--- config.mk ---
export PLATFORM = ihp-sg13g2
export DESIGN_NAME = ula_pipe
export DESIGN_NICKNAME = d
export VERILOG_FILES = /design/src/rtl/ula_pkg.sv /design/src/rtl/ula_core.sv /design/src/rtl/ula_pipe.sv
export SDC_FILE = /design/constraint.sdc
export NUM_CORES = 1
export LEC_CHECK = 0
export BUFFER_PORTS_ARGS = -buffer_cell sg13g2_buf_2
export CAP_MARGIN = 20
export CELL_PAD_IN_SITES_DETAIL_PLACEMENT = 1
export CELL_PAD_IN_SITES_GLOBAL_PLACEMENT = 2
export CORE_ASPECT_RATIO = 0.75
export CORE_UTILIZATION = 43
export CTS_BUF_LIST = sg13g2_buf_16
export DETAILED_ROUTE_END_ITERATION = 10
export PLACE_DENSITY = 0.86
export SLEW_MARGIN = 25
export SYNTH_ARGS = -nofsm -noshare
export SYNTH_HDL_FRONTEND = slang
export SYNTH_SLANG_ARGS = --single-unit
--- constraint.sdc ---
create_clock -name clock -period 6.65 [get_ports clock]
set_input_delay 0.3325 -clock clock [delete_from_list [all_inputs] [get_ports clock]]
set_output_delay 0.3325 -clock clock [all_outputs]
set_load 0.005 [all_outputs]
--- src/rtl/ula_pkg.sv ---
// Shared opcode encodings and flag bit positions for the pipelined ALU.
package ula_pkg;

  // Arithmetic group
  localparam logic [4:0] OP_ADD        = 5'b00000;
  localparam logic [4:0] OP_ADDINC     = 5'b00001;
  localparam logic [4:0] OP_INCA       = 5'b00011;
  localparam logic [4:0] OP_SUBDEC     = 5'b00100;
  localparam logic [4:0] OP_SUB        = 5'b00101;
  localparam logic [4:0] OP_DECA       = 5'b00110;

  // Shift group
  localparam logic [4:0] OP_LSL        = 5'b01000;
  localparam logic [4:0] OP_ASR        = 5'b01001;

  // Logic, pass and constant group
  localparam logic [4:0] OP_ZEROS      = 5'b10000;
  localparam logic [4:0] OP_AND        = 5'b10001;
  localparam logic [4:0] OP_NOTA_AND_B = 5'b10010;
  localparam logic [4:0] OP_PASSB      = 5'b10011;
  localparam logic [4:0] OP_A_AND_NOTB = 5'b10100;
  localparam logic [4:0] OP_PASSA      = 5'b10101;
  localparam logic [4:0] OP_XOR        = 5'b10110;
  localparam logic [4:0] OP_OR         = 5'b10111;
  localparam logic [4:0] OP_NOR        = 5'b11000;
  localparam logic [4:0] OP_XNOR       = 5'b11001;
  localparam logic [4:0] OP_NOTA       = 5'b11010;
  localparam logic [4:0] OP_NOTA_OR_B  = 5'b11011;
  localparam logic [4:0] OP_NOTB       = 5'b11100;
  localparam logic [4:0] OP_A_OR_NOTB  = 5'b11101;
  localparam logic [4:0] OP_NAND       = 5'b11110;
  localparam logic [4:0] OP_ONES       = 5'b11111;

  // Bit positions inside the 4-bit {N,Z,C,V} flag vector
  localparam int FLG_N = 3;
  localparam int FLG_Z = 2;
  localparam int FLG_C = 1;
  localparam int FLG_V = 0;

  // Assemble a flag vector so every user agrees on the bit order
  function automatic logic [3:0] packFlags(input logic n, input logic z,
                                           input logic c, input logic v);
    logic [3:0] f;
    f        = '0;
    f[FLG_N] = n;
    f[FLG_Z] = z;
    f[FLG_C] = c;
    f[FLG_V] = v;
    return f;
  endfunction

endpackage

--- src/rtl/ula_core.sv ---
// Combinational execute stage: opcode + operands -> result, {N,Z,C,V}, illegal.
module ula_core
  import ula_pkg::*;
#(
  parameter int WIDTH = 32
) (
  input  logic [4:0]       opcode_i,
  input  logic [WIDTH-1:0] a_i,
  input  logic [WIDTH-1:0] b_i,
  output logic [WIDTH-1:0] result_o,
  output logic [3:0]       flags_o,
  output logic             illegal_o
);

  localparam int SHW = $clog2(WIDTH);

  logic [WIDTH-1:0] addB;
  logic             addCin;
  logic [WIDTH:0]   sum;
  logic [SHW-1:0]   amt;
  logic [SHW-1:0]   lslIdx;
  logic [SHW-1:0]   asrIdx;
  logic [WIDTH-1:0] res;
  logic             cOut;
  logic             vOut;
  logic             ill;

  // All six arithmetic ops share one adder; pick the second operand and carry-in per op
  always_comb begin
    addB   = b_i;
    addCin = 1'b0;
    case (opcode_i)
      OP_ADDINC: addCin = 1'b1;
      OP_INCA: begin
        addB   = '0;
        addCin = 1'b1;
      end
      OP_SUBDEC: addB = ~b_i;
      OP_SUB: begin
        addB   = ~b_i;
        addCin = 1'b1;
      end
      OP_DECA: addB = '1;
      default: addB = b_i;
    endcase
  end

  assign sum    = {1'b0, a_i} + {1'b0, addB} + {{WIDTH{1'b0}}, addCin};
  assign amt    = b_i[SHW-1:0];
  // For a nonzero amount the last bit shifted out of lsl is a[WIDTH-amt], of asr a[amt-1]
  assign lslIdx = SHW'(0) - amt;
  assign asrIdx = amt - SHW'(1);

  // Select the result and the C/V flags; unlisted opcodes are illegal and produce zeros
  always_comb begin
    res  = '0;
    cOut = 1'b0;
    vOut = 1'b0;
    ill  = 1'b0;
    case (opcode_i)
      OP_ADD, OP_ADDINC, OP_INCA, OP_SUBDEC, OP_SUB, OP_DECA: begin
        res  = sum[WIDTH-1:0];
        cOut = sum[WIDTH];
        vOut = (a_i[WIDTH-1] == addB[WIDTH-1]) && (sum[WIDTH-1] != a_i[WIDTH-1]);
      end
      OP_LSL: begin
        res  = a_i << amt;
        cOut = (amt != '0) ? a_i[lslIdx] : 1'b0;
      end
      OP_ASR: begin
        res  = $unsigned($signed(a_i) >>> amt);
        cOut = (amt != '0) ? a_i[asrIdx] : 1'b0;
      end
      OP_ZEROS:      res = '0;
      OP_AND:        res = a_i & b_i;
      OP_NOTA_AND_B: res = ~a_i & b_i;
      OP_PASSB:      res = b_i;
      OP_A_AND_NOTB: res = a_i & ~b_i;
      OP_PASSA:      res = a_i;
      OP_XOR:        res = a_i ^ b_i;
      OP_OR:         res = a_i | b_i;
      OP_NOR:        res = ~a_i & ~b_i;
      OP_XNOR:       res = ~(a_i ^ b_i);
      OP_NOTA:       res = ~a_i;
      OP_NOTA_OR_B:  res = ~a_i | b_i;
      OP_NOTB:       res = ~b_i;
      OP_A_OR_NOTB:  res = a_i | ~b_i;
      OP_NAND:       res = ~a_i | ~b_i;
      OP_ONES:       res = '1;
      default:       ill = 1'b1;
    endcase
  end

  assign result_o  = res;
  assign illegal_o = ill;
  assign flags_o   = ill ? 4'b0000
                         : packFlags(res[WIDTH-1], (res == '0), cOut, vOut);

endmodule

--- src/rtl/ula_pipe.sv ---
// Two-stage valid/ready ALU pipeline (operand register, result register) with a condition-code register.
module ula_pipe
  import ula_pkg::*;
#(
  parameter int WIDTH = 32
) (
  input  logic             clock,
  input  logic             reset,
  input  logic             in_valid,
  output logic             in_ready,
  input  logic [4:0]       opcode,
  input  logic [WIDTH-1:0] a,
  input  logic [WIDTH-1:0] b,
  input  logic             set_flags,
  output logic             out_valid,
  input  logic             out_ready,
  output logic [WIDTH-1:0] result,
  output logic [3:0]       flags,
  output logic             illegal,
  output logic [3:0]       ccr
);

  // Stage 1: registered operands
  logic             s1Valid_q, s1Valid_d;
  logic [4:0]       s1Op_q, s1Op_d;
  logic [WIDTH-1:0] s1A_q, s1A_d;
  logic [WIDTH-1:0] s1B_q, s1B_d;
  logic             s1Set_q, s1Set_d;

  // Stage 2: registered result
  logic             s2Valid_q, s2Valid_d;
  logic [WIDTH-1:0] s2Result_q, s2Result_d;
  logic [3:0]       s2Flags_q, s2Flags_d;
  logic             s2Illegal_q, s2Illegal_d;
  logic             s2Set_q, s2Set_d;

  logic [3:0]       ccr_q, ccr_d;

  logic             s2Load;
  logic             s1Load;
  logic [WIDTH-1:0] coreResult;
  logic [3:0]       coreFlags;
  logic             coreIllegal;

  ula_core #(
    .WIDTH(WIDTH)
  ) uCore (
    .opcode_i (s1Op_q),
    .a_i      (s1A_q),
    .b_i      (s1B_q),
    .result_o (coreResult),
    .flags_o  (coreFlags),
    .illegal_o(coreIllegal)
  );

  // A stage may advance when it is empty or the stage after it is draining this cycle
  assign s2Load   = !s2Valid_q || out_ready;
  assign s1Load   = !s1Valid_q || s2Load;
  assign in_ready = s1Load;

  // Next-state for both pipe stages and the CCR
  always_comb begin
    s1Valid_d   = s1Valid_q;
    s1Op_d      = s1Op_q;
    s1A_d       = s1A_q;
    s1B_d       = s1B_q;
    s1Set_d     = s1Set_q;
    s2Valid_d   = s2Valid_q;
    s2Result_d  = s2Result_q;
    s2Flags_d   = s2Flags_q;
    s2Illegal_d = s2Illegal_q;
    s2Set_d     = s2Set_q;
    ccr_d       = ccr_q;
    if (s1Load) begin
      s1Valid_d = in_valid;
      if (in_valid) begin
        s1Op_d  = opcode;
        s1A_d   = a;
        s1B_d   = b;
        s1Set_d = set_flags;
      end
    end
    if (s2Load) begin
      s2Valid_d = s1Valid_q;
      if (s1Valid_q) begin
        s2Result_d  = coreResult;
        s2Flags_d   = coreFlags;
        s2Illegal_d = coreIllegal;
        s2Set_d     = s1Set_q;
      end
    end
    if (s2Valid_q && out_ready && !s2Illegal_q && s2Set_q) begin
      ccr_d = s2Flags_q;
    end
  end

  // State registers; reset empties the pipe and clears the architectural flags
  always_ff @(posedge clock or posedge reset) begin
    if (reset) begin
      s1Valid_q   <= 1'b0;
      s1Op_q      <= '0;
      s1A_q       <= '0;
      s1B_q       <= '0;
      s1Set_q     <= 1'b0;
      s2Valid_q   <= 1'b0;
      s2Result_q  <= '0;
      s2Flags_q   <= '0;
      s2Illegal_q <= 1'b0;
      s2Set_q     <= 1'b0;
      ccr_q       <= '0;
    end else begin
      s1Valid_q   <= s1Valid_d;
      s1Op_q      <= s1Op_d;
      s1A_q       <= s1A_d;
      s1B_q       <= s1B_d;
      s1Set_q     <= s1Set_d;
      s2Valid_q   <= s2Valid_d;
      s2Result_q  <= s2Result_d;
      s2Flags_q   <= s2Flags_d;
      s2Illegal_q <= s2Illegal_d;
      s2Set_q     <= s2Set_d;
      ccr_q       <= ccr_d;
    end
  end

  assign out_valid = s2Valid_q;
  assign result    = s2Result_q;
  assign flags     = s2Flags_q;
  assign illegal   = s2Illegal_q;
  assign ccr       = ccr_q;

endmodule
; After elaboration in Yosys (flattened, before gate mapping)
; Index checks and enable logic that the tools add are counted.
[classes]
addsub = 4
magnitude_cmp = 2
eq_ne = 25
n_shift = 2
n_mux = 13
n_bitwise = 12
reduce_logical = 18
[ops]
columns = op, count
row1 = 32-bit case mux with 18 select lines, 1
row2 = 32-bit AND, 4
row3 = 32-bit bitwise OR, 4
row4 = 32-bit NOT, 3
row5 = 32-bit case mux with 3 select lines, 1
row6 = 5-bit equality test (second input constant), 16
row7 = 32-bit by 32-bit adder with 33-bit output, 1
row8 = 33-bit by 1-bit adder with 33-bit output, 1
row9 = 32-bit zero test, 1
row10 = 32-bit by 5-bit left shift with 32-bit output, 1
row11 = 32-bit by 5-bit >>> shifter with 32-bit output, 1
row12 = 32-bit XOR, 1
row13 = 24-bit OR reduction, 1
row14 = 5-bit by 3-bit equality test with 1-bit output (second input constant), 3
row15 = 5-bit by 6-bit less-than comparator with 1-bit output (second input constant), 2
row16 = 1-bit binary-select mux with 5-bit select, 2
row17 = 5-bit by 4-bit equality test with 1-bit output (second input constant), 2
row18 = 1-bit two-way mux, 7
row19 = 6-bit OR reduction, 1
row20 = 5-bit by 1-bit equality test with 1-bit output (second input constant), 1
row21 = 5-bit by 2-bit equality test with 1-bit output (second input constant), 1
row22 = 5-bit zero test, 1
row23 = 5-bit nonzero test, 1
row24 = 1-bit by 5-bit subtractor with 5-bit output (first input constant), 1
row25 = other kinds (11), 18
[totals]
reg_bits = 114
in_bits = 74
output_inout_bits = 43
word_cells = 87

; Longest topological paths before layout
; Gate-level depths: netlist (run 1).
[logic_depth]
depth_word = 9
mapped_depth = 25
ltp_nobuf = 16

; Modules after synthesis
; From an unflattened synthesis (run 1), not the netlist that was laid out.
[unflattened]
hier_cells = 2145
hier_area_um2 = 27971.7
[by_module_without_submodules]
columns = module, instances, cells_each, area_per_inst_um2, seq_area_each_um2
row1 = ula_core, 1, 1898, 19841.4, 0.0
row2 = ula_pipe, 1, 247, 8130.3, 5584.7

; Worst setup path before layout (run 1)
; Ideal clock, no wire load.
[synth_path]
path_kind = flip-flop to flip-flop
startpoint = register s1Op_q[4]
endpoint = register s2Flags_q[2], in the netlist flags[2]
setup_ps = 117
t_arrival_ps = 2622
required_ps = 6533
setup_slack_ps = 3911
stages_incl_launch_ff = 23
n_path_buf = 6
period_less_slack_ps = 2739
cell_sequence = dfrbpq_1 -> buf_8 -> nor2_2 -> buf_8 -> nand3_1 -> buf_4 -> a221oi_1 -> buf_2 -> nor4_2 -> nor4_2 -> a221oi_1 -> buf_4 -> o21ai_1 -> buf_2 -> xnor2_1 -> o21ai_1 -> nor4_1 -> nand2_1 -> or4_1 -> nor4_1 -> nand4_1 -> nor4_2 -> a21o_1
[synth_between]
elab_chain_len = 8
elab_cells_between_ends = 35
cone_classes = add/sub: 2 / eq/ne: 23 / mux: 4 / reduce/logical: 6
[synth_lines]
columns = item, line_no
row1 = "start, declared", ula_pipe.sv:25  ; logic [4:0] s1Op_q, s1Op_d;
row2 = "start signal, assigned", ula_pipe.sv:113  ; s1Op_q <= s1Op_d;
row3 = 5-bit by 3-bit equality test with 1-bit output, "ula_core.sv:32, ula_core.sv:60"
row4 = 2-bit OR reduction (no line), --
row5 = 32-bit case mux with 3 select lines, ula_core.sv:32  ; case (opcode_i)
row6 = 32-bit by 32-bit adder with 33-bit output, ula_core.sv:48  ; assign sum = {1'b0, a_i} + {1'b0, addB} + {{WIDTH{1'b0}}, addCin};
row7 = 33-bit by 1-bit adder with 33-bit output, ula_core.sv:48
row8 = 32-bit case mux with 18 select lines, ula_core.sv:60  ; case (opcode_i)
row9 = 32-bit zero test, ula_core.sv:97  ; : packFlags(res[WIDTH-1], (res == '0), cOut, vOut);
row10 = 4-bit two-way mux *, ula_core.sv:96  ; assign flags_o = ill ? 4'b0000
row11 = "end signal, assigned", ula_pipe.sv:119  ; s2Flags_q <= s2Flags_d;
row12 = "end, declared", ula_pipe.sv:33  ; logic [3:0] s2Flags_q, s2Flags_d;
; Mark *: on every way between the ends. The rest lies on a longest branch, timed or not.
; A chain may end at the register's enable or synchronous reset.

; Worst setup path in the final report (run 1)
; Ends and elaborated chain as after synthesis.

==> flow_results.org, run 1 <==
** Run status
- The flow ran to the end, but the final reports show violations.
- The final reports fail on fanout limit.

** Clock tree
- Number of buffers created by CTS :: 49
- For this design, the CTS-stage hold fixing added 0 buffers.
- Clock root buffer :: sg13g2_buf_16
- CTS H-tree lvls :: 5
- The clock reaches the later pin of the worst-skew pair after 0.30 ns.
- Clock-pin slew was measured on the worst setup and hold paths at 0.02 ns.
- After clock tree synthesis, the setup repair step added 0 buffers.
- Post-CTS repair changed the size of 0 cells.
- Counting every sink on the clock net gives 113.
- TritonCTS built the clock tree.
- Maximum clock insertion buffer count :: 3

** Hold path
- The worst hold path was traced through 2 stages.
- The min-delay analysis places its worst path in the category in -> reg.
- Worst Hold Launch :: in_valid

** Critical path
- Of all nets on the critical path, the largest fanout is 8.
- Delay contributed by the slowest stage of the critical path :: 0.48 ns
- List of cells traversed by the critical path :: nor2_2 -> nand3_1 -> buf_1 -> a221oi_1 -> nor3_1 -> nor4_2 -> a221oi_1 -> o21ai_1 -> a21o_2 -> nand4_1 -> nand3_1 -> nand4_1 -> nand3_1 -> o21ai_1 -> xnor2_1 -> a221oi_1 -> a21o_1
- Reg2reg path depth :: 17
- WP data required :: 6.83 ns
- The worst setup path is captured at a register.
- For this design, the slowest cell found on the critical path is sg13g2_o21ai_1.
- Startpoint of the worst setup timing path :: s1Op_q[4]$_DFFE_PP0P_
- The worst setup path is of the reg -> reg kind.
- Critical path startpoint category :: register
- Critical Path AT :: 4.74 ns
- Crit Reg-Reg Startpoint :: s1Op_q[4]$_DFFE_PP0P_

** Timing
- Max Clock Freq :: 219 MHz
- Setup total negative slack on the finished layout was measured at 0 ns.
- Final setup violating endpoints :: 0
- Shortest clock period the worst path allows after layout :: 4.56 ns
- Count of final max-slew check failures :: 0
- The number of max-fanout violations in the final report came to 1.
- The number of hold-slack violations in the final timing report is 0.
- Unrepaired setup endpoints after global routing :: false
- Post-route fraction of the period consumed by the critical path :: 68.5%
- Final-layout worst hold slack :: 0.205 ns
- Headroom to the max-slew limit :: 73.0%
- Transition time at the pin with the least slew margin :: 0.676 ns
- On the final layout, the worst clock skew is 0.0122 ns.

** Drt
- In the detailed route, the total length drawn on Metal4 is 6.72 mm.
- Routed WL :: 101 mm
- Dividing the detail-routed wire length by the instance count gives 45.7 um.
- Wire segments on Metal3 add up to 50.3 mm in the final route.
- DRC violation total after the first TritonRoute iteration :: 1868
- Average vias per placed instance :: 7.87
- For this run, design rule violations remaining after detail routing come to 0.
- Number of antenna-violating nets in the routed design :: 0
- The final route contains 17300 vias.
- For this block, wires on Metal2 add up to 40.7 mm.
- The pre-antenna-repair detailed-routing pass consisted of 5 iterations.

** Placement
- Final weighted congestion in routability-driven placement :: 0.624
- After detailed placement, the design holds a cell count of 2139.
- Number of buffers inserted by port buffering :: 116
- Post-detailed-placement half-perimeter wirelength :: 81.0 mm

** Logic synthesis
- Compound-cell area share of the yosys netlist :: 21.0%
- Instance count of the mapped netlist :: 2055
- After Yosys synthesis, XOR and XNOR cells account for 2.40% of the synthesized area.
- Average cell area after synthesis :: 13.0 um^2
- Top FF cell, synth :: sg13g2_dfrbpq_1
- Synth cell types :: 36
- The synthesized netlist devotes 22.7% of its cell area to simple gates.
- Combinational family with the most area after synthesis :: simple AND/OR/NAND/NOR gates
- In the synthesized netlist, mux cells make up 22.2% of the area.
- The mapped netlist covers 26600 um^2.
- After synthesis, flip-flops and latches occupy 20.8% of the total area.
- For this run, the number of Yosys warnings is 1.
- When the netlist entered floorplanning its net count stood at 2129.
- Number of register bits inferred by synthesis :: 113

** Cells and area
- The filler cells instantiated in the layout total 4408.
- Highest-count cells in the layout ignoring fill and taps :: sg13g2_o21ai_1 (276), sg13g2_buf_1 (276), sg13g2_nand2_1 (215)
- The post-route netlist has 8.08% of its cells at a drive strength greater than 1.
- Area growth, synth to finish :: 10.6%
- Number of diodes added for antenna fixing :: 0
- Number of nets in the finished design :: 2264
- Excluding fillers, the count of instances in the completed layout stands at 2203.

** Floorplan
- From left edge to right edge, the die measures 322 um.
- I/O pin count :: 117
- Die Area :: 80700 um^2
- Placeable core area :: 60800 um^2
- For this configuration, the core starts out at a cell density of 43.8%.
- Die height :: 250 um
- During tapcell insertion the tool placed 0 well taps.
- The floorplan has 56 rows.

** Power and ir drop
- Leak pwr :: 1910 nW
- In this run the power density over the cells is 160 nW/um^2.
- Maximum ir drop on the vdd rail :: 2.13 mV

** Flow run
- Across the run, the number of max-cap violations was 0.

** Global routing
- GR Overflow Total :: 0
- The first global-routing pass estimated 143 mm of wire.
- Maximum number of pins on one net before global-route repair :: 17
- The number of antenna violations at the first check in global routing was 0.
- Vias in the first global route :: 17000
- Total routing usage reported by global routing :: 16.0%
==> synthesized netlist by cell type, drive strengths merged (8+ instances only) <==
cell,count,area [um^2]
a21o,22,283
a21oi,162,1490
a221oi,46,668
a22oi,59,640
and2,43,390
and3,9,114
buf,308,2550
dfrbpq,113,5540
inv,66,361
mux2,177,3210
mux4,71,2710
nand2,216,1570
nand2b,26,236
nand3,69,626
nand3b,10,127
nand4,46,501
nor2,177,1300
nor2b,18,163
nor3,46,417
nor4,20,250
o21ai,276,2500
or2,17,154
xnor2,36,523
xor2,8,116
==> per-layer routing <==
metal | vias up | share of wire (%) | global-route usage (%)
Metal1 | 7716 | - | -
Metal2 | 8422 | 40 | 33.1
Metal3 | 1068 | 50 | 29.1
Metal4 | 123 | 6.7 | 0.649
Metal5 | - | 2.8 | 1.29
==> worst paths after layout <==
check                           slack [ns]                     end
worst max-delay path                  2.09    flags[2]$_DFFE_PP0P_
worst min-delay path                  0.20   s1Valid_q$_DFFE_PP0P_
worst max register to register        2.09    flags[2]$_DFFE_PP0P_
worst min register to register        0.28  result[16]$_DFFE_PP0P_
max in group asynchronous             4.93  result[10]$_DFFE_PP0P_
min in group asynchronous             0.48   s1A_q[27]$_DFFE_PP0P_
==> final cells by class <==
type                    instances  area, um^2  share of cell area (%)
clock buffers                  49        2220                    7.55
clock inverters                15        81.6                   0.277
inverters                      66         361                    1.23
multi-input cells            1568       18200                    61.8
flip-flops and latches        113        5540                    18.8
repair buffers                392        3060                    10.4
==> registers in the layout, indices dropped and copies added (netlist names) <==
| name | count |
|---|---|
| ccr | 4 |
| s1Op_q | 5 |
| s2Set_q | 1 |
| out_valid | 1 |
| flags | 3 |
| s1A_q | 32 |
| s1Set_q | 1 |
| illegal | 1 |
| s1Valid_q | 1 |
| s1B_q | 32 |
| result | 32 |
==> power by group <==
group | switching [mW] | total (mW) | internal [mW]
registers | 0.112 | 1.23 | 1.12
clock network | 0.397 | 1.47 | 1.07
logic | 1.24 | 2.00 | 0.765
total | 1.75 | 4.71 | 2.96
==> per-stage QoR <==
step | util [%] | power (mW) | setup WS [ns] | area, um^2
detailed placement | 44.7 | 3.15 | 2.32 | 27100
CTS | 48.4 | 4.63 | 2.34 | 29400
finish | 48.4 | 4.71 | 2.09 | 29400
global placement | 44.7 | 3.10 | 2.56 | 27100
floorplan | - | 2.52 | 3.91 | 26600
global route | 48.4 | 4.87 | 1.90 | 29400
==> worst max-delay path, delay by kind of cell, from the launching register on <==
kind	cells	cell delay [ns]
compound gates	7	1.94
simple gates	8	1.93
flops	1	0.23
buf+inv	1	0.20
xor+xnor	1	0.16
==> cells by family after synthesis <==
logic type | Yosys count
and+or+nand+nor | 711
AOI/OAI and AO/OA | 565
buffers and inverters | 374
muxes | 248
DFF | 113
xor gates and xnor gates | 44
Note: power is estimated with default switching activity, not from simulation.
==> run 2: changes to the inputs <==
CORE_UTILIZATION = 36   (was 43)
PLACE_DENSITY = 0.76   (was 0.86)
clock period = 4 ns   (was 6.65 ns; I/O delays follow)
==> run 2 against run 1 <==
Against the previous run: the flow still finishes with violations (fanout limit); highest routed layer unchanged; first-iteration DRC count down 30%; routed wire length up 3.3%; critical path depth up 3; critical path type unchanged; maximum frequency up 19%; sequential cell count unchanged.
==> flow_results.org, run 2 (synthesized netlist as in run 1, its figures left out) <==
** Timing
- The shortest clock period the worst path allows after layout came to 3.84 ns (-0.712 ns).
- Max-fanout violation count :: 1 (unchanged)
- Final-layout worst hold slack :: 0.0908 ns (-0.114 ns)
- The number of hold-slack violations in the final timing report came to 0 (unchanged).
- Transition time at the pin with the least slew margin :: 0.664 ns (-0.0117 ns)
- Max Clock Skew :: 0.0165 ns (+0.00426 ns)
- Unrepaired setup endpoints after global routing :: false
- The number of setup violations in the final report was 0 (unchanged).
- Headroom to the max-slew limit :: 73.5% (+0.47 points)
- The share of the cycle needed by the critical path after routing was 96.1% (+28 points).
- Max Clock Freq :: 260 MHz (+19%)
- The count of final max-slew check failures was 0 (unchanged).

** Drt
- The number of iterations in the first detailed-routing pass was 5 (unchanged).
- The count of vias placed by the detailed router was 17100 (-1.4%).
- Average vias per placed instance :: 7.59 (-3.5%)
- The final wirelength was 104 mm (+3.3%).
- The detailed-route DRC error count is 0 (unchanged).
- The average wire per standard cell is 46.2 um (+1.1%).
- The number of design-rule violations left by the first detailed-router iteration came to 1310 (-30%).
- The count of antenna-violating nets left after detailed routing is 0 (unchanged).

** Placement
- The weighted congestion reported at the end of routability-driven placement is 0.626 (+0.43%).
- The count of buffers inserted at the top-level ports came to 116 (unchanged).
- The cell area after placement was 27400 um^2 (+1.1%).
- The half-perimeter wire length after detailed placement was 84.8 mm (+4.7%).

** Floorplan
- Placeable core area :: 72300 um^2 (+19%)
- The die span in x is 349 um (+8.3%).
- Die Area :: 94400 um^2 (+17%)
- The die height was 271 um (+8.0%).
- I/O pin count :: 117 (unchanged)
- The number of tap instances is 0 (unchanged).
- The floorplan row count came to 61 (+8.9%).
- Starting Density :: 36.8% (-7.0 points)

** Critical path
- In this run the worst setup path begins at s1Op_q[2]$_DFFE_PP0P_.
- The worst setup path is launched from a register.
- The setup path with the least slack is of type reg -> reg.
- The minimum setup slack among reg-to-reg paths came to 0.16 ns (-1.94 ns).
- Critical Path AT :: 4.03 ns (-0.71 ns)
- The startpoint identified for the worst register-to-register timing path is s1Op_q[2]$_DFFE_PP0P_.
- WP data required :: 4.18 ns (-2.65 ns)
- Setup crit end kind :: register
- The largest fanout of any net on the critical path came to 8 (unchanged).

** Clock tree
- Clock slew at reported path FFs :: 0.03 ns (about the same)
- The number of sinks handled by clock tree synthesis came to 113 (unchanged).
- The TritonCTS buffer count came to 49 (unchanged).
- The clock latency reported for the late side of the worst-skew pair was 0.30 ns (about the same).
- TritonCTS built the clock tree.
- CTS placed an instance of sg13g2_buf_16 at the clock tree root.
- Maximum clock insertion buffer count :: 3 (unchanged)
- The number of H-tree levels came to 5 (unchanged).

** Cells and area
- The library cell used most frequently in the layout, excluding fill and tap cells, is sg13g2_buf_1.
- The utilization after layout is 41.3% (-7.1 points).
- The number of diodes is 0 (unchanged).
- In the layout the commonest cells are sg13g2_buf_1 (300), sg13g2_o21ai_1 (276), sg13g2_nand2_1 (214).
- Area growth, synth to finish :: 12.2%
- Share of post-route cells with drive strength above 1 :: 9.02% (+0.94 points)
- Number of nets in the finished design :: 2312 (+2.1%)
- Final Cell Area :: 29900 um^2 (+1.5%)

** Hold path
- In this run the most critical hold path is launched from a[2].
- Type of the most critical hold path :: in -> reg

** Global routing
- Total routing usage reported by global routing :: 14.1% (-2.0 points)
- The number of antenna violations at the first check in global routing came to 1 (+1).
- The largest net degree at the start of global routing is 17 (unchanged).
- The via count of the first global-routing pass is 17400 (+2.0%).
- First-pass GRT wire length :: 146 mm (+2.5%)
- GR Overflow Total :: 0 (unchanged)

** Power and ir drop
- The leakage power total is 2610 nW (+37%).
- The power per cell area was 264 nW/um^2 (+65%).
- Maximum ir drop on the vdd rail :: 5.59 mV (+160%)

** Flow run
- The max-capacitance violation count is 0 (unchanged).

** Run status
- Run status :: finished, violations left
- Failing checks :: fanout limit
==> run 2: cell type report <==
| type | instances | area, um^2 |
|---|---|---|
| clock buffer | 49 | 2220 |
| clock inverter | 15 | 81.6 |
| fill | 5291 | 42400 |
| inverter | 66 | 361 |
| multi-input combinational | 1568 | 18200 |
| sequential | 113 | 5540 |
| timing repair buffer | 440 | 3470 |
==> run 2: final timing paths <==
kind | to | depth (start not counted)
setup reg to reg | flags[2]$_DFFE_PP0P_ | 20
hold / removal | s1A_q[2]$_DFFE_PP0P_ | 2
max in group asynchronous | result[11]$_DFFE_PP0P_ | 6
min in group asynchronous | s1B_q[22]$_DFFE_PP0P_ | 3
hold reg to reg | result[21]$_DFFE_PP0P_ | 2
setup / recovery | flags[2]$_DFFE_PP0P_ | 20
==> run 2: what timing repair did <==
| item | 4_1_cts | 5_1_grt |
|---|---|---|
| resized for setup | 0 | 4 |
| hold endpoints to repair | 2 | 0 |
| hold buffers | 2 | 0 |
| setup buffers | 0 | 9 |
| setup endpoints to repair | 0 | 2 |
==> run 2: per-stage QoR <==
stage          setup WS, ns  power, mW  TNS, ns  std cells
4_1_cts              0.0345       7.77        0       2242
3_5_place_dp        -0.0165       5.29  -0.0165       2176
2_1_floorplan          1.26       4.20        0       2055
3_3_place_gp        0.00962       5.24        0       2176
5_1_grt              0.0185       8.19        0       2251
6_report              0.156       7.90        0       2251
==> run 2: layer usage <==
layer | up-vias | track usage (%) | wire length [um]
Metal4 | 67 | 0.396 | 5370
Metal3 | 834 | 26.7 | 54500
Metal2 | 8376 | 28.2 | 42200
Metal1 | 7818 | - | -
Metal5 | - | 0.844 | 1940
==> run 2: power by group <==
group	total [mW]	internal [mW]	switching, mW
Sequential	2.06	1.86	0.200
Combinational	3.38	1.31	2.07
Clock	2.46	1.78	0.672
==> run 2: critical path: stages (launching register included) <==
cell	delay [ns]
sg13g2_dfrbpq_1	0.22
sg13g2_buf_1	0.17
sg13g2_buf_1	0.17
sg13g2_buf_1	0.13
sg13g2_and2_1	0.19
sg13g2_nand2_2	0.18
sg13g2_buf_2	0.15
sg13g2_nor2_1	0.08
sg13g2_nor2_1	0.13
sg13g2_o21ai_1	0.10
sg13g2_a221oi_1	0.49
sg13g2_nand3_1	0.22
sg13g2_nor3_1	0.18
sg13g2_nand3_1	0.12
sg13g2_nor4_2	0.17
sg13g2_nand2_1	0.11
sg13g2_or4_1	0.24
sg13g2_nor4_2	0.21
sg13g2_nand4_1	0.18
sg13g2_nor4_2	0.15
sg13g2_a21o_1	0.13
==> run 3: changes to the inputs <==
MAX_ROUTING_LAYER = Metal4   (was unset)
PLACE_DENSITY = 0.8   (was 0.76)
==> run 3 against run 2 <==
Against the previous run: the flow still finishes with violations (fanout limit); register-to-register slack improved by 0.02 ns; total power up 0.66%; via count rose by 1.7%; critical path depth shrank 1; largest power group unchanged.
==> flow_results.org, run 3 (synthesized netlist as in run 1, its figures left out) <==
** Drt
- Number of antenna-violating nets in the routed design :: 0 (unchanged)
- Average vias per placed instance :: 7.72 (+1.6%)
- Length of the first detailed-routing pass in iterations :: 7 (+2)
- DRT Metal2 WL :: 42.3 mm (+0.38%)
- Per-cell routed wire length :: 46.6 um (+0.94%)
- Routed WL :: 105 mm (+1.1%)
- Highest signal layer in the routed design :: Metal4
- Final routed DRC violation total :: 0 (unchanged)
- The count of vias placed by the detailed router was 17400 (+1.7%).
- The number of design-rule violations left by the first detailed-router iteration was 1658 (+27%).
- Length of routed Metal3 wiring :: 56.3 mm (+3.4%)
- The total length of routed Metal4 wires is 6.44 mm (+20%).

** Power and ir drop
- Leak pwr :: 2610 nW (about the same)
- The power per cell area came to 266 nW/um^2 (+0.79%).
- The maximum vdd drop came to 3.17 mV (-43%).
- The share of total power consumed by net switching was 37.7% (+0.45 points).
- The switching power total is 3.00 mW (+1.9%).
- Proportion of power drawn by flip-flops and latches :: 25.9% (-0.2 points)
- The share of power burned in combinational logic was 43.0% (+0.2 points).
- The share of total power in the clock network was 31.1% (about the same).
- The internal power component came to 4.95 mW (about the same).

** Hold path
- In this run the worst hold path is classified as in -> reg.

** Global routing
- First-pass GRT wire length :: 149 mm (+1.8%)
- The combined global-route utilization of all metal layers is 19.6% (+5.5 points).
- The residual overflow from global routing was 0 (unchanged).
- The number of antenna violations at the first check in global routing is 0 (-1).
- The largest net degree at the start of global routing came to 17 (unchanged).
- Vias in the first global route :: 17700 (+1.7%)

** Critical path
- Master of the slowest instance on the critical path :: sg13g2_nor4_1
- Critical Path AT :: 4.01 ns (-0.02 ns)
- The delay of the slowest critical-path stage was 0.29 ns (-0.20 ns).
- Category of the most critical setup path :: reg -> reg
- List of cells traversed by the critical path :: buf_1 -> nand2b_1 -> buf_1 -> o21ai_1 -> a22oi_1 -> xnor2_1 -> nor4_1 -> a221oi_1 -> buf_2 -> o21ai_1 -> nand2_2 -> xnor2_1 -> a221oi_1 -> nand3_1 -> or4_1 -> nor4_1 -> nand4_1 -> nor4_2 -> a21o_1
- The critical path required time was 4.18 ns (about the same).
- The worst setup path is captured at a register.
- Critical path startpoint category :: register
- Buffering stage count on the worst path with inverters included :: 3 (-1)
- Peak fanout along the critical path :: 8 (unchanged)
- Cell family with the largest share of critical-path delay :: simple AND/OR/NAND/NOR gates

** Clock tree
- CTS placed an instance of sg13g2_buf_16 at the clock tree root.
- Sinks on the clock net :: 113 (unchanged)
- Source-to-sink clock delay at the later pin of the worst-skew pair :: 0.30 ns (about the same)
- The largest buffer count on any clock path came to 3 (unchanged).
- The clock transition at the register clock pins on the worst setup and hold paths after CTS came to 0.03 ns (about the same).
- Clock tree from TritonCTS :: built
- The number of buffers inserted to repair setup after CTS was 0 (unchanged).
- CTS H-tree lvls :: 5 (unchanged)
- The number of gates resized after cts is 0 (unchanged).
- The TritonCTS buffer count was 49 (unchanged).
- Quantity of hold-fixing buffers added after cts :: 0 (-2)

** Cells and area
- Number of nets in the finished design :: 2315 (+0.13%)
- Number of diodes added for antenna fixing :: 0 (unchanged)
- The area growth from synthesis to layout is 12.1%.
- Leaving out fill and tap cells, the most frequent cells in the layout are sg13g2_buf_1 (311), sg13g2_o21ai_1 (276), sg13g2_nand2_1 (215).
- The proportion of layout cells with a drive suffix above 1 is 8.61% (-0.41 points).
- Post-layout utilization of the core :: 41.3% (-0.053 points)
- Leaving out fill and tap cells, the most frequent cell in the layout is sg13g2_buf_1.

** Timing
- The slew at the pin with the worst max-slew slack was 0.735 ns (+0.0712 ns).
- The number of setup violations in the final report came to 0 (unchanged).
- Number of hold-slack violations in the final timing report :: 0 (unchanged)
- The shortest clock period the worst path allows after layout was 3.82 ns (-0.0219 ns).
- Max Clock Freq :: 262 MHz (+0.57%)
- Unrepaired setup endpoints after global routing :: false
- Post-route fraction of the period consumed by the critical path :: 95.6% (-0.55 points)
- The worst max-slew margin expressed relative to the limit is 70.7% (-2.8 points).
- The worst clock skew on the final layout came to 0.0151 ns (-0.00135 ns).
- Count of final max-slew check failures :: 0 (unchanged)
- The number of max-fanout violations in the final report is 1 (unchanged).
- The accumulated negative setup slack is 0 ns (unchanged).

** Run status
- Failing checks :: fanout limit
- The flow ran to the end, but the final reports show violations.

** Placement
- Number of buffers inserted by port buffering :: 116 (unchanged)
- Post-detailed-placement half-perimeter wirelength :: 85.4 mm (+0.75%)
- The weighted congestion reported at the end of routability-driven placement came to 0.774 (+24%).

** Floorplan
- The die height came to 271 um (unchanged).
- The number of tap instances was 0 (unchanged).
- Starting Density :: 36.8% (unchanged)
- The die span in x came to 349 um (unchanged).
- Die Area :: 94400 um^2 (unchanged)
- I/O pin count :: 117 (unchanged)
- Num rows :: 61 (unchanged)
- Placeable core area :: 72300 um^2 (unchanged)

** Flow run
- Number of max-cap violations :: 0 (unchanged)
-- run 3: cell types whose count changed in the layout (fill, tap and decap cells not counted) --
cell	previous run	this run
sg13g2_buf_1	300	311
sg13g2_buf_2	136	131
sg13g2_dlygate4sd3_1	2	0
sg13g2_nor4_1	15	17
sg13g2_nor4_2	5	3
sg13g2_buf_4	2	1
sg13g2_nand2_1	214	215
sg13g2_nand2_2	2	1
-- run 3: final cells by class --
cell class | count | area, um^2
repair buffers | 443 | 3460
multi-input cells | 1568 | 18200
clock buffers | 49 | 2220
inverters | 66 | 361
flip-flops and latches | 113 | 5540
clock inverters | 15 | 81.6
fillers | 5272 | 42400
-- run 3: routing by layer --
layer | up-vias | GRT usage, %
Metal1 | 7817 | -
Metal2 | 8640 | 28.8
Metal3 | 937 | 27.5
Metal4 | 0 | 0.387
Metal5 | - | -
-- run 3: final timing paths --
kind | depth (start not counted) | slack, ns | end | from
worst max-delay path | 19 | 0.18 | flags[2]$_DFFE_PP0P_ | s1Op_q[2]$_DFFE_PP0P_
worst min-delay path | 2 | 0.08 | s1Valid_q$_DFFE_PP0P_ | in_valid
worst max register to register | 19 | 0.18 | flags[2]$_DFFE_PP0P_ | s1Op_q[2]$_DFFE_PP0P_
worst min register to register | 2 | 0.28 | ccr[3]$_DFFE_PP0P_ | ccr[3]$_DFFE_PP0P_
max in group asynchronous | 5 | 2.71 | s1A_q[2]$_DFFE_PP0P_ | reset
min in group asynchronous | 2 | 0.48 | s1A_q[23]$_DFFE_PP0P_ | reset
-- run 3: metrics by stage --
stage	setup WS [ns]	hold WS [ns]	area, um^2	power, mW	instances
4_1_cts	0.106	0.00564	29800	7.80	2251
5_1_grt	0.0214	0.0362	29800	8.21	2254
3_3_place_gp	0.256	0.271	27500	5.23	2187
3_5_place_dp	0.0727	0.277	27500	5.30	2187
6_report	0.178	0.0821	29800	7.95	2254
2_1_floorplan	1.26	0.270	26600	4.20	2055
-- run 3: power groups by stage --
stage	logic (mW)	registers (mW)	clock network, mW
after floorplan	2.26	1.94	0
after global placement	3.18	2.06	0
after detailed placement	3.24	2.07	0
after CTS	3.26	2.06	2.48
after global routing	3.58	2.09	2.55
final	3.42	2.06	2.47
